## src/rtl/alu_pkg.sv

```systemverilog
// -----------------------------------------------------------------------------
// alu_pkg
//   Shared constants and types for the 16-bit ALU path.
//   - ALU_WIDTH : default operand/result width
//   - ALU_CNT_W : bit-counter width for the default width
//   - state_e   : serial-unit sequencer states (IDLE/RUN/DONE)
//   - cnt_w()   : counter width for an arbitrary operand width
// -----------------------------------------------------------------------------
package alu_pkg;

  localparam int ALU_WIDTH = 16;

  // Counter must index bits 0..w-1; never narrower than one bit.
  function automatic int cnt_w(input int w);
    return (w > 1) ? $clog2(w) : 1;
  endfunction

  localparam int ALU_CNT_W = cnt_w(ALU_WIDTH);

  typedef enum logic [1:0] {
    IDLE = 2'b00,
    RUN  = 2'b01,
    DONE = 2'b10
  } state_e;

endpackage : alu_pkg

```

## src/rtl/full_subtractor_1bit.sv

```systemverilog
// -----------------------------------------------------------------------------
// full_subtractor_1bit
//   Gate-level 1-bit full subtractor: d = x - y - Bin.
//   Ports:
//     x    in  minuend bit
//     y    in  subtrahend bit
//     Bin  in  borrow in
//     Bout out borrow out
//     d    out difference bit
// -----------------------------------------------------------------------------
module full_subtractor_1bit (
  input  logic x,
  input  logic y,
  input  logic Bin,
  output logic Bout,
  output logic d
);

  logic x_xor_y;
  logic nx_and_y;
  logic eq_and_bin;

  assign x_xor_y    = x ^ y;
  assign d          = x_xor_y ^ Bin;
  // Borrow when x<y outright, or when x==y and a borrow is already pending.
  assign nx_and_y   = ~x & y;
  assign eq_and_bin = ~x_xor_y & Bin;
  assign Bout       = nx_and_y | eq_and_bin;

endmodule : full_subtractor_1bit

```

## src/rtl/serial_subtractor_16bit.sv

```systemverilog
// -----------------------------------------------------------------------------
// serial_subtractor_16bit
//   Bit-serial two's-complement subtractor, diff = a - b, LSB first, one bit
//   per clock through a single full-subtractor cell and a registered borrow.
//   Result and flags update only on the completion edge and hold otherwise.
//   Ports:
//     clk      in   rising-edge clock
//     rst_n    in   asynchronous active-low reset
//     start    in   request, sampled only when not busy
//     a, b     in   operands, captured on the accepting edge
//     busy     out  high while bits are being processed
//     done     out  one-cycle pulse, result/flags valid from this cycle
//     diff     out  a - b modulo 2^WIDTH
//     borrow   out  a < b unsigned
//     overflow out  signed overflow of a - b
//     zero     out  diff == 0
// -----------------------------------------------------------------------------
module serial_subtractor_16bit
  import alu_pkg::*;
#(
  parameter int WIDTH = ALU_WIDTH
) (
  input  logic             clk,
  input  logic             rst_n,
  input  logic             start,
  input  logic [WIDTH-1:0] a,
  input  logic [WIDTH-1:0] b,
  output logic             busy,
  output logic             done,
  output logic [WIDTH-1:0] diff,
  output logic             borrow,
  output logic             overflow,
  output logic             zero
);

  localparam int CNT_W = (WIDTH == ALU_WIDTH) ? ALU_CNT_W : cnt_w(WIDTH);
  localparam logic [CNT_W-1:0] LAST_BIT = CNT_W'(WIDTH - 1);

  state_e           state_q, state_d;
  logic [WIDTH-1:0] a_sh_q, a_sh_d;
  logic [WIDTH-1:0] b_sh_q, b_sh_d;
  // Only WIDTH-1 partial bits are stored; the final bit comes straight from
  // the cell on the completion edge.
  logic [WIDTH-2:0] res_q, res_d;
  logic             bin_q, bin_d;
  logic [CNT_W-1:0] cnt_q, cnt_d;
  logic [WIDTH-1:0] diff_q, diff_d;
  logic             borrow_q, borrow_d;
  logic             overflow_q, overflow_d;
  logic             zero_q, zero_d;

  logic             bit_d;
  logic             bout;
  logic [WIDTH-1:0] res_full;

  full_subtractor_1bit u_fs (
    .x    (a_sh_q[0]),
    .y    (b_sh_q[0]),
    .Bin  (bin_q),
    .Bout (bout),
    .d    (bit_d)
  );

  assign res_full = {bit_d, res_q};

  always_comb begin
    // NOTE: every signal gets its hold value first so no path through the
    // case statement can leave one unassigned and infer a latch.
    state_d    = state_q;
    a_sh_d     = a_sh_q;
    b_sh_d     = b_sh_q;
    res_d      = res_q;
    bin_d      = bin_q;
    cnt_d      = cnt_q;
    diff_d     = diff_q;
    borrow_d   = borrow_q;
    overflow_d = overflow_q;
    zero_d     = zero_q;

    unique case (state_q)
      IDLE, DONE: begin
        if (start) begin
          a_sh_d  = a;
          b_sh_d  = b;
          res_d   = '0;
          bin_d   = 1'b0;
          cnt_d   = '0;
          state_d = RUN;
        end else begin
          state_d = IDLE;
        end
      end
      RUN: begin
        a_sh_d = a_sh_q >> 1;
        b_sh_d = b_sh_q >> 1;
        res_d  = res_full[WIDTH-1:1];
        bin_d  = bout;
        cnt_d  = cnt_q + 1'b1;
        if (cnt_q == LAST_BIT) begin
          diff_d     = res_full;
          borrow_d   = bout;
          // Borrow into the MSB differing from borrow out of it means the
          // signed result left the representable range.
          overflow_d = bin_q ^ bout;
          zero_d     = (res_full == '0);
          state_d    = DONE;
        end
      end
      default: state_d = IDLE;
    endcase
  end

  // NOTE: sequential state uses non-blocking assignments so every flop
  // samples pre-edge values regardless of statement order.
  // NOTE: the result and flag registers are cleared by reset too, so an
  // abandoned operation leaves no stale result visible.
  always_ff @(posedge clk or negedge rst_n) begin
    if (!rst_n) begin
      state_q    <= IDLE;
      a_sh_q     <= '0;
      b_sh_q     <= '0;
      res_q      <= '0;
      bin_q      <= 1'b0;
      cnt_q      <= '0;
      diff_q     <= '0;
      borrow_q   <= 1'b0;
      overflow_q <= 1'b0;
      zero_q     <= 1'b0;
    end else begin
      state_q    <= state_d;
      a_sh_q     <= a_sh_d;
      b_sh_q     <= b_sh_d;
      res_q      <= res_d;
      bin_q      <= bin_d;
      cnt_q      <= cnt_d;
      diff_q     <= diff_d;
      borrow_q   <= borrow_d;
      overflow_q <= overflow_d;
      zero_q     <= zero_d;
    end
  end

  assign busy     = (state_q == RUN);
  assign done     = (state_q == DONE);
  assign diff     = diff_q;
  assign borrow   = borrow_q;
  assign overflow = overflow_q;
  assign zero     = zero_q;

endmodule : serial_subtractor_16bit

```

## config.mk

```make
export PLATFORM = asap7
export DESIGN_NAME = serial_subtractor_16bit
export DESIGN_NICKNAME = d
export VERILOG_FILES = /design/src/rtl/alu_pkg.sv /design/src/rtl/full_subtractor_1bit.sv /design/src/rtl/serial_subtractor_16bit.sv
export SDC_FILE = /design/constraint.sdc
export NUM_CORES = 1
export LEC_CHECK = 0
export BUFFER_PORTS_ARGS = -buffer_cell BUFx2_ASAP7_75t_R
export CAP_MARGIN = 30
export CORE_MARGIN = 3
export CORE_UTILIZATION = 55
export CORNER = BC
export DETAILED_ROUTE_END_ITERATION = 8
export PLACE_DENSITY = 0.79
export SLEW_MARGIN = 10
export SYNTH_ARGS = -nofsm -noshare
export SYNTH_HDL_FRONTEND = slang
export SYNTH_SLANG_ARGS = --single-unit
```

## constraint.sdc

```tcl
# times in ps, capacitances in fF
create_clock -name clk -period 240 [get_ports clk]
set_clock_uncertainty 15 [all_clocks]
set_input_delay 72 -clock clk [delete_from_list [all_inputs] [get_ports clk]]
set_output_delay 72 -clock clk [all_outputs]
set_load 1 [all_outputs]
```

# Yosys cells after proc, flatten, opt, wreduce, memory -nomap -nowiden
# Cells that the tools add are included.
# classes
n_addsub	1
bitwise	8
mux	13
n_eq_ne	5
reduce_logical	6
# ops
cell	count
16-bit case mux with 2 select lines	2
16-bit 2-to-1 mux	2
15-bit case mux with 2 select lines	1
16-bit logical NOT	1
15-bit 2-to-1 mux	1
4-bit case mux with 2 select lines	1
4-bit by 1-bit adder with 4-bit output (second input constant)	1
4-bit == test (second input constant)	1
4-bit 2-to-1 mux	1
2-bit case mux with 2 select lines	1
2-bit AND reduction	2
1-bit XOR	3
1-bit AND	2
2-bit by 1-bit == test with 1-bit output (second input constant)	1
2-bit == test (second input constant)	1
2-bit logical NOT	1
1-bit 2-to-1 mux	2
2-bit 2-to-1 mux	1
2-bit by 1-bit inequality test with 1-bit output (second input constant)	1
2-bit inequality test (second input constant)	1
1-bit NOT	2
1-bit case mux with 2 select lines	1
2-bit nonzero test	1
2-bit OR reduction	1
1-bit OR	1
# totals
register_bits	73
word_cells	43
out_inout_bits	21
in_bits	35

# Logic depth before layout (Yosys ltp)
# Gate-level depths: netlist of run 1.
# depth
depth_word	5
mapped_depth	7
mapped_depth_nobuf	6

# Cells and area by module
# A second synthesis of run 1 with hierarchy kept.
# unflattened
hier_cells	298
area_unflattened_um2	47.268
# by_module_without_submodules
module	area_each_um2	cells_per_inst	seq_area_each_um2	n_inst
serial_subtractor_16bit	46.918	295	27.673	1
full_subtractor_1bit	0.350	3	0.000	1

# Worst setup path after synthesis of run 1
# OpenSTA, ideal clock, no wires.
# synth_timing
kind	register to register
from	reg bin_q
to	reg zero_q (netlist: zero)
t_arrival_ps	181.1
n_path_buf	0
path_stages_with_launch	7
slack_ps	29.2
t_required_ps	210.3
setup_ps	14.7
synth_period_minus_slack_ps	210.8
path_cell_list	DFFASRHQNx1 -> INVx1 -> FAx1 -> INVx1 -> AND5x1 -> AO21x1 -> OA21x2
# synth_between
elab_chain_len	2
# synth_rtl
item	line	source
start: declaration	serial_subtractor_16bit.sv:45	logic bin_q, bin_d;
start signal: assignment	serial_subtractor_16bit.sv:134	bin_q <= bin_d;
1-bit XOR	full_subtractor_1bit.sv:24	assign d = x_xor_y ^ Bin;
net bit_d	serial_subtractor_16bit.sv:52	logic bit_d;
16-bit logical NOT	serial_subtractor_16bit.sv:105	zero_d = (res_full == '0);
end signal: assignment	serial_subtractor_16bit.sv:139	zero_q <= zero_d;
end: declaration	serial_subtractor_16bit.sv:50	logic zero_q, zero_d;
# The timed path passes the listed nets, and every way through them passes these cells.
# A chain may end at the register's enable or synchronous reset.

# Worst setup path after layout of run 1
# layout_timing
from	reg state_q[1]
to	out done
# layout_between
elab_chain_len	1
# layout_rtl
item	line	source
start: declaration	serial_subtractor_16bit.sv:39	state_e state_q, state_d;
start signal: assignment	serial_subtractor_16bit.sv:130	state_q <= state_d;
2-bit == test	serial_subtractor_16bit.sv:144	assign done = (state_q == DONE);
end: declaration	serial_subtractor_16bit.sv:29	output logic done,
# No other way between the ends.

==> results of run 1 <==
[critical path, stage by stage, from the launching register on]
cell         delay (ps)
DFFASRHQNx1          56
INVx1                14
AND2x2               16
BUFx3                12
[metrics by stage]
stage	hold slack [ps]	setup WS (ps)	total power [mW]	std cells
final	17.9	6.84	2.03	496
after global routing	17.5	0.000833	2.11	496
after CTS	22.7	3.85	2.04	496
after detailed placement	28.5	19.9	1.74	479
after global placement	27.5	24.9	1.72	479
after floorplan	26.1	29.2	1.58	368
[final timing paths]
path / start / endpoint
worst min register to register: bin_q / bin_q
min in group clk: a[15] / a_sh_q[15]
worst max-delay path: state_q[1] / done
worst max register to register: bin_q / zero
worst min-delay path: rst_n / diff[9]
max in group asynchronous: rst_n / a_sh_q[15]
[repair_timing]
action,4_1_cts,5_1_grt
setup buffers,1,0
gates resized for setup,0,3
endpoints found under the setup margin,1,2
pin swaps,0,1
[sequential cells by signal, summed over array words and instances (netlist names)]
name,count
diff,16
b_sh_q,16
borrow,1
zero,1
res_q,15
state_q,2
bin_q,1
a_sh_q,16
overflow,1
cnt_q,4
[layer usage]
layer / up-vias / routed length, um
M1: 1198 / -
M2: 1771 / 324
M3: 260 / 459
M4: 41 / 147
M5: 0 / 63
M6: 0 / 0
M7: - / 0
[layout make-up]
| cell class | count | area, sq um |
|---|---|---|
| Sequential cell | 73 | 27.7 |
| Fill cell | 442 | 24.6 |
| Multi-Input combinational cell | 143 | 16.0 |
| Timing Repair Buffer | 66 | 5.10 |
| Tie cell | 73 | 3.19 |
| Inverter | 59 | 2.62 |
| Tap cell | 66 | 1.92 |
| Clock buffer | 15 | 1.56 |
| Clock inverter | 1 | 0.0729 |
[logic make-up after synthesis]
family                   after synthesis
AO/OA/AOI/OAI                        106
AND/OR/NAND/NOR                       35
adder cells (fa/ha/maj)                1
flip-flops                            73
XOR/XNOR                               1
buffers and inverters                 79
other                                  1
[power by group through the flow]
stage                     Clock, mW  Combinational [mW]  Sequential, mW
after floorplan                   0               0.709           0.867
after global placement            0               0.840           0.884
after detailed placement          0               0.852           0.889
after CTS                     0.304               0.862           0.873
after global routing          0.322               0.903           0.885
final                         0.304               0.857           0.872
[cells in the final DEF (no fill, tap or decap), types with 2 or more instances in the layout]
master       count
DFFASRHQNx1     73
TIEHIx1         73
BUFx2           65
INVx1           57
AO21x1          37
AO32x1          31
AOI21x1         17
OAI22x1         16
AND2x2          10
AND2x4          10
BUFx3           10
AND4x1           3
BUFx8            3
INVx3            2
OR3x1            2
OR2x4            2
NOR2x1           2
OAI21x1          2
AND3x1           2
OA21x2           2
AND5x1           2
BUFx6f           2
==> results.md, run 1 <==
* Fin util at about 70%
* Seq/Total Area, Yosys at 57.6%
* Area Growth Syn to Fin at 21.0%
* Number of synthesized register bits at between 70 and 80
* Placement row count at 33
* Post-route cell area at between 50 and 60 sq um
* Clk slew on worst S/H paths at ~27 ps
* GRT busiest layer: M2
* Sw Pwr at 0.726 mW
* Final Hold Fails at 0
* Starting Density at 58.1%
* Grt total ovfl at 0
* Switching share of total power at 35.7%
* Setup TNS at 0 ps
* Crit-path max FO at 3
* Routed Antenna Nets at 0
* Synth Area per Inst at 0.162 sq um
* Max Transition Viols Final at 0
* Pleak at 24.4 nW
* Area leader, netlist: DFFASRHQNx1
* Status: finished, final reports clean
* Adder-cell share of the synthesized area at 0.424%
* Critical Path RT at ~150 ps
* Post-DP HPWL at 721 um
* Synth warn at 1
* Pwr dens at around 35000 nW/um^2
* DP Area at 56.4 sq um
* Synth area leaders: DFFASRHQNx1 58%, AO32x1 7.5%, AO21x1 6.7%, INVx1 5.3%, OAI22x1 4.9%
* Min Clock Period, post-route at 233 ps
* Critical path type: flip-flop to primary output
* Simple-gate share of the synthesized area at 8.10%
* Hold Path Class: input pin to async pin
* FF-to-FF setup slack at 18 ps
* Antenna Cells at 0
* Yosys cell types at 27
* Port bufs at 55
* Share of Yosys cell area claimed by the top area cell type at 57.6%
* Hold-fix buffer count after cts at 0
* TritonCTS Buffers at 9
* Largest family of logic cells by synthesized area: compound AO/OA/AOI/OAI gates
* Nets@finish at ~460
* Worst setup SP type: flip-flop
* Post-DR vias/cell at 6.59
* Most common cell in the netlist: DFFASRHQNx1
* Final Setup Violations at 0
* Post-synth top cells: 73 x DFFASRHQNx1, 58 x INVx1, 37 x AO21x1
* F_max at roughly 4300 MHz
* Clock root buffer: BUFx2
* Largest net degree at the start of global routing at 74
* Clk buf depth at 2
* Drt total wl at roughly 990 um
* R2R cell count at 6
* FFs w/ async S/R, synth at 100%
* Int Pwr at approximately 1.3 mW
* H-tree Lvls at 3
* Core area at 82.8 sq um
* Maximum vdd drop at about 0.008 V
* Clk Latency, worst-skew pair at 47 ps
* RSZ-0062 raised after global routing: no
* Part of the power in combinational logic at 42.2%
* Sinks on Clock Net at 73
* Via count of the first global-routing pass at 3065
* Total Routing Usage GR at under 10%
* CP Capture Type: primary output
* Reg power frac at a little over two fifths
* Most used DFF post-synth: DFFASRHQNx1
* Die span in x at 15.4 um
* M4 global-route usage at 3.07%
* IO Pins at 56
* Final period util at 97.1%
* Xor and xnor area share after synthesis at 0.334%
* Die height at 15.4 um
* Arr. time, crit path at 146 ps
* CTS tree: built
* M3 Use GR at under 10%
* Max-capacitance violation count at 0
* DR pass1 iterations at 3
* DRC viols at 0
* WL/cell at 2.00 um
* M2 track demand over resource at 10.4%
* Relative slew margins at 59.3%
* Initial DRC Count at 106
* Gpl congestion at 0.535
* First-pass GRT wire length at 1560 um
* Die ar. at approximately 240 sq um
* Mapped Cells at 296
* Mapped Area at 48.1 sq um
* Worst-Margin Slew at 130 ps
* Compound-Gate Fraction of Synth Area at 24.4%
* Vias at 3270
* Share of layout cells above drive strength 1 at 25.8%
* Clock Power Share at 15.0%
Power figures use the tool's default switching activity.
==> inputs of run 2 (changes only) <==
Clock period 240 ps to 220 ps, I/O delays scaled along.
==> run 2 against run 1 <==
  * The run now ends with setup timing unresolved
  * Core utilization is 1.6 points higher
  * Sequential share of layout area decreased by 1.1 points
  * Critical path type unchanged
  * Hold slack worse by 15 ps
  * Combinational power is 17% higher
  * Sequential power is 7.6% higher
==> results.md, run 2 (same netlist as run 1, synthesis figures left out) <==
* CTS tree: built
* Post-Place Cells at 487 (+1.7%)
* Clock Power Share at 15.9% (+0.9 points)
* Grt total ovfl at 0 (unchanged)
* Largest net degree at the start of global routing at 33 (-55%)
* Worst-Margin Slew at 66.1 ps (-64.1 ps)
* Number of cells on the critical path at 3 (unchanged)
* Min Clock Period, post-route at 223 ps
* Switching share of total power at 34.7% (-1.0 points)
* Critical Path RT at 139 ps (-14 ps)
* Footprint of the multi-input gates at 16.0 sq um (unchanged)
* Port bufs at 55 (unchanged)
* Part of the power in combinational logic at 43.4% (+1.2 points)
* M2 track demand over resource at 10.3% (-0.098 points)
* CP max stage cell: DFFASRHQNx1
* Core area at 82.8 sq um (unchanged)
* F_max at 4490 MHz
* Clk buf depth at 2 (unchanged)
* Worst setup SP type: flip-flop
* Vias at 3339 (+2.1%)
* Via count of the first global-routing pass at 3112 (+1.5%)
* WL/cell at 1.91 um (-4.8%)
* Die height at 15.4 um (unchanged)
* Crit-path max FO at 3 (unchanged)
* Crit path max-delay family: flip-flops
* Failing checks: setup timing
* Initial DRC Count at 145 (+37%)
* Share of layout cells above drive strength 1 at 27.5% (+1.7 points)
* Die ar. at 236 sq um (unchanged)
* Pleak at 25.9 nW (+6.0%)
* Max-capacitance violation count at 0 (unchanged)
* Routed Antenna Nets at 0 (unchanged)
* Final worst setup slack at -2.70 ps (-9.54 ps)
* Post-route insts no fill at 506 (+2.0%)
* Total Routing Usage GR at 5.07% (-0.16 points)
* Final period util at 101%
* Die span in x at 15.4 um (unchanged)
* R2R cell count at 6 (unchanged)
* Pwr dens at 38700 nW/um^2 (+11%)
* M4 global-route usage at 3.31% (+0.24 points)
* Clk Latency, worst-skew pair at 47 ps (about the same)
* Hold-fix buffer count after cts at 0 (unchanged)
* DRC viols at 0 (unchanged)
* Reg power frac at 40.7% (-2.2 points)
* GRT busiest layer: M2
* CP bufs+invs at 2 (unchanged)
* Post-DR vias/cell at 6.60 (about the same)
* Final Hold Fails at 0 (unchanged)
* Fill count at 420 (-5.0%)
* Gpl congestion at 0.521 (-2.7%)
* Post-DP HPWL at 728 um (+1.0%)
* TritonCTS Buffers at 9 (unchanged)
* Hold Path Class: input pin to async pin
* Placement row count at 33 (unchanged)
* Fin util at 71.9% (+1.6 points)
* Maximum vdd drop at 0.00976 V (+23%)
* Commonest non-fill, non-tap cells in the layout: 73 x DFFASRHQNx1, 73 x TIEHIx1, 64 x BUFx2
* Starting Density at 58.1% (unchanged)
* RR Startpoint: bin_q
* Clk slew on worst S/H paths at 26 ps (about the same)
* Final Setup Violations at 1 (+1)
* Sw Pwr at 0.798 mW (+10%)
* CP Capture Type: primary output
* Worst-path cell chain: INVx1 -> AND2x2 -> BUFx3
* Area Growth Syn to Fin at 23.7%
* First-pass GRT wire length at 1540 um (-1.3%)
* Relative slew margins at 79.4% (+20 points)
* IO Pins at 56 (unchanged)
* Antenna Cells at 0 (unchanged)
* Status: finished with violations
* Drt total wl at 964 um (-2.9%)
* Reg area at 27.7 sq um (unchanged)
* Arr. time, crit path at 142 ps (-4 ps)
* M3 Use GR at 9.31% (-0.36 points)
* Int Pwr at 1.50 mW (+15%)
* H-tree Lvls at 3 (unchanged)
* RSZ-0062 raised after global routing: yes
* Clock root buffer: BUFx2
* DR pass1 iterations at 4 (+1)
* CP max stage delay at 55 ps (-2 ps)
* Nets@finish at 471 (+2.2%)
* Worst setup path start: state_q[1]
* Max Transition Viols Final at 0 (unchanged)
* Sinks on Clock Net at 73 (unchanged)
* Critical path type: flip-flop to primary output
-- run 2: cell type report --
| type | count | share of cell area [%] |
|---|---|---|
| Sequential cell | 73 | 46.5 |
| Clock buffer | 16 | 3.11 |
| Multi-Input combinational cell | 143 | 26.9 |
| Tap cell | 66 | 3.23 |
| Inverter | 59 | 4.41 |
| Tie cell | 73 | 5.37 |
| Timing Repair Buffer | 76 | 10.5 |
-- run 2: power groups by stage --
stage | combinational, mW | clock (mW) | sequential (mW)
after floorplan | 0.774 | 0 | 0.946
after global placement | 0.960 | 0 | 0.950
after detailed placement | 0.973 | 0 | 0.955
after CTS | 0.986 | 0.366 | 0.940
after global routing | 1.05 | 0.383 | 0.953
final | 0.999 | 0.366 | 0.938
-- run 2: final timing paths --
| kind | end | slack, ps |
|---|---|---|
| worst max-delay path | done | -3 |
| max in group asynchronous | diff[4] | 136 |
| worst min-delay path | diff[7] | 3 |
| worst min register to register | res_q[0] | 29 |
| worst max register to register | zero | 9 |
| min in group clk | a_sh_q[0] | 18 |
-- run 2: repair_timing --
action | 4_1_cts | 5_1_grt
pin swaps | 1 | 2
endpoints found under the setup margin | 2 | 3
setup buffers | 0 | 3
gates resized for setup | 5 | 0
cloned | 0 | 0
endpoints found under the hold margin | 0 | 0
-- run 2: layer usage --
| layer | wire length (um) | part of all wire [%] |
|---|---|---|
| M3 | 448 | 46 |
| M5 | 56 | 5.8 |
| M4 | 141 | 15 |
| M6 | 0 | 0 |
| M2 | 317 | 33 |
| M7 | 0 | 0 |
-- run 2: through the flow --
stage | power [mW] | setup slack, ps | setup TNS (ps) | hold WS, ps | instance area [sq um]
2_1_floorplan | 1.72 | 9.23 | 0 | 26.1 | 51.2
3_3_place_gp | 1.91 | 13.9 | 0 | 28.3 | 57.3
3_5_place_dp | 1.93 | 7.69 | 0 | 28.2 | 57.3
4_1_cts | 2.29 | -4.47 | -7.47 | 4.77 | 59.2
5_1_grt | 2.39 | -9.72 | -15.7 | 2.87 | 59.5
6_report | 2.30 | -2.70 | -2.70 | 3.11 | 59.5
-- run 2: worst reg2reg max path, delay by kind of cell (launching register included) --
| family | cells | stage delay [ps] |
|---|---|---|
| AOI/OAI and AO/OA | 2 | 30 |
| adders and majority gates | 1 | 48 |
| buffers and inverters | 2 | 29 |
| DFF | 1 | 46 |
| and+or+nand+nor | 1 | 31 |
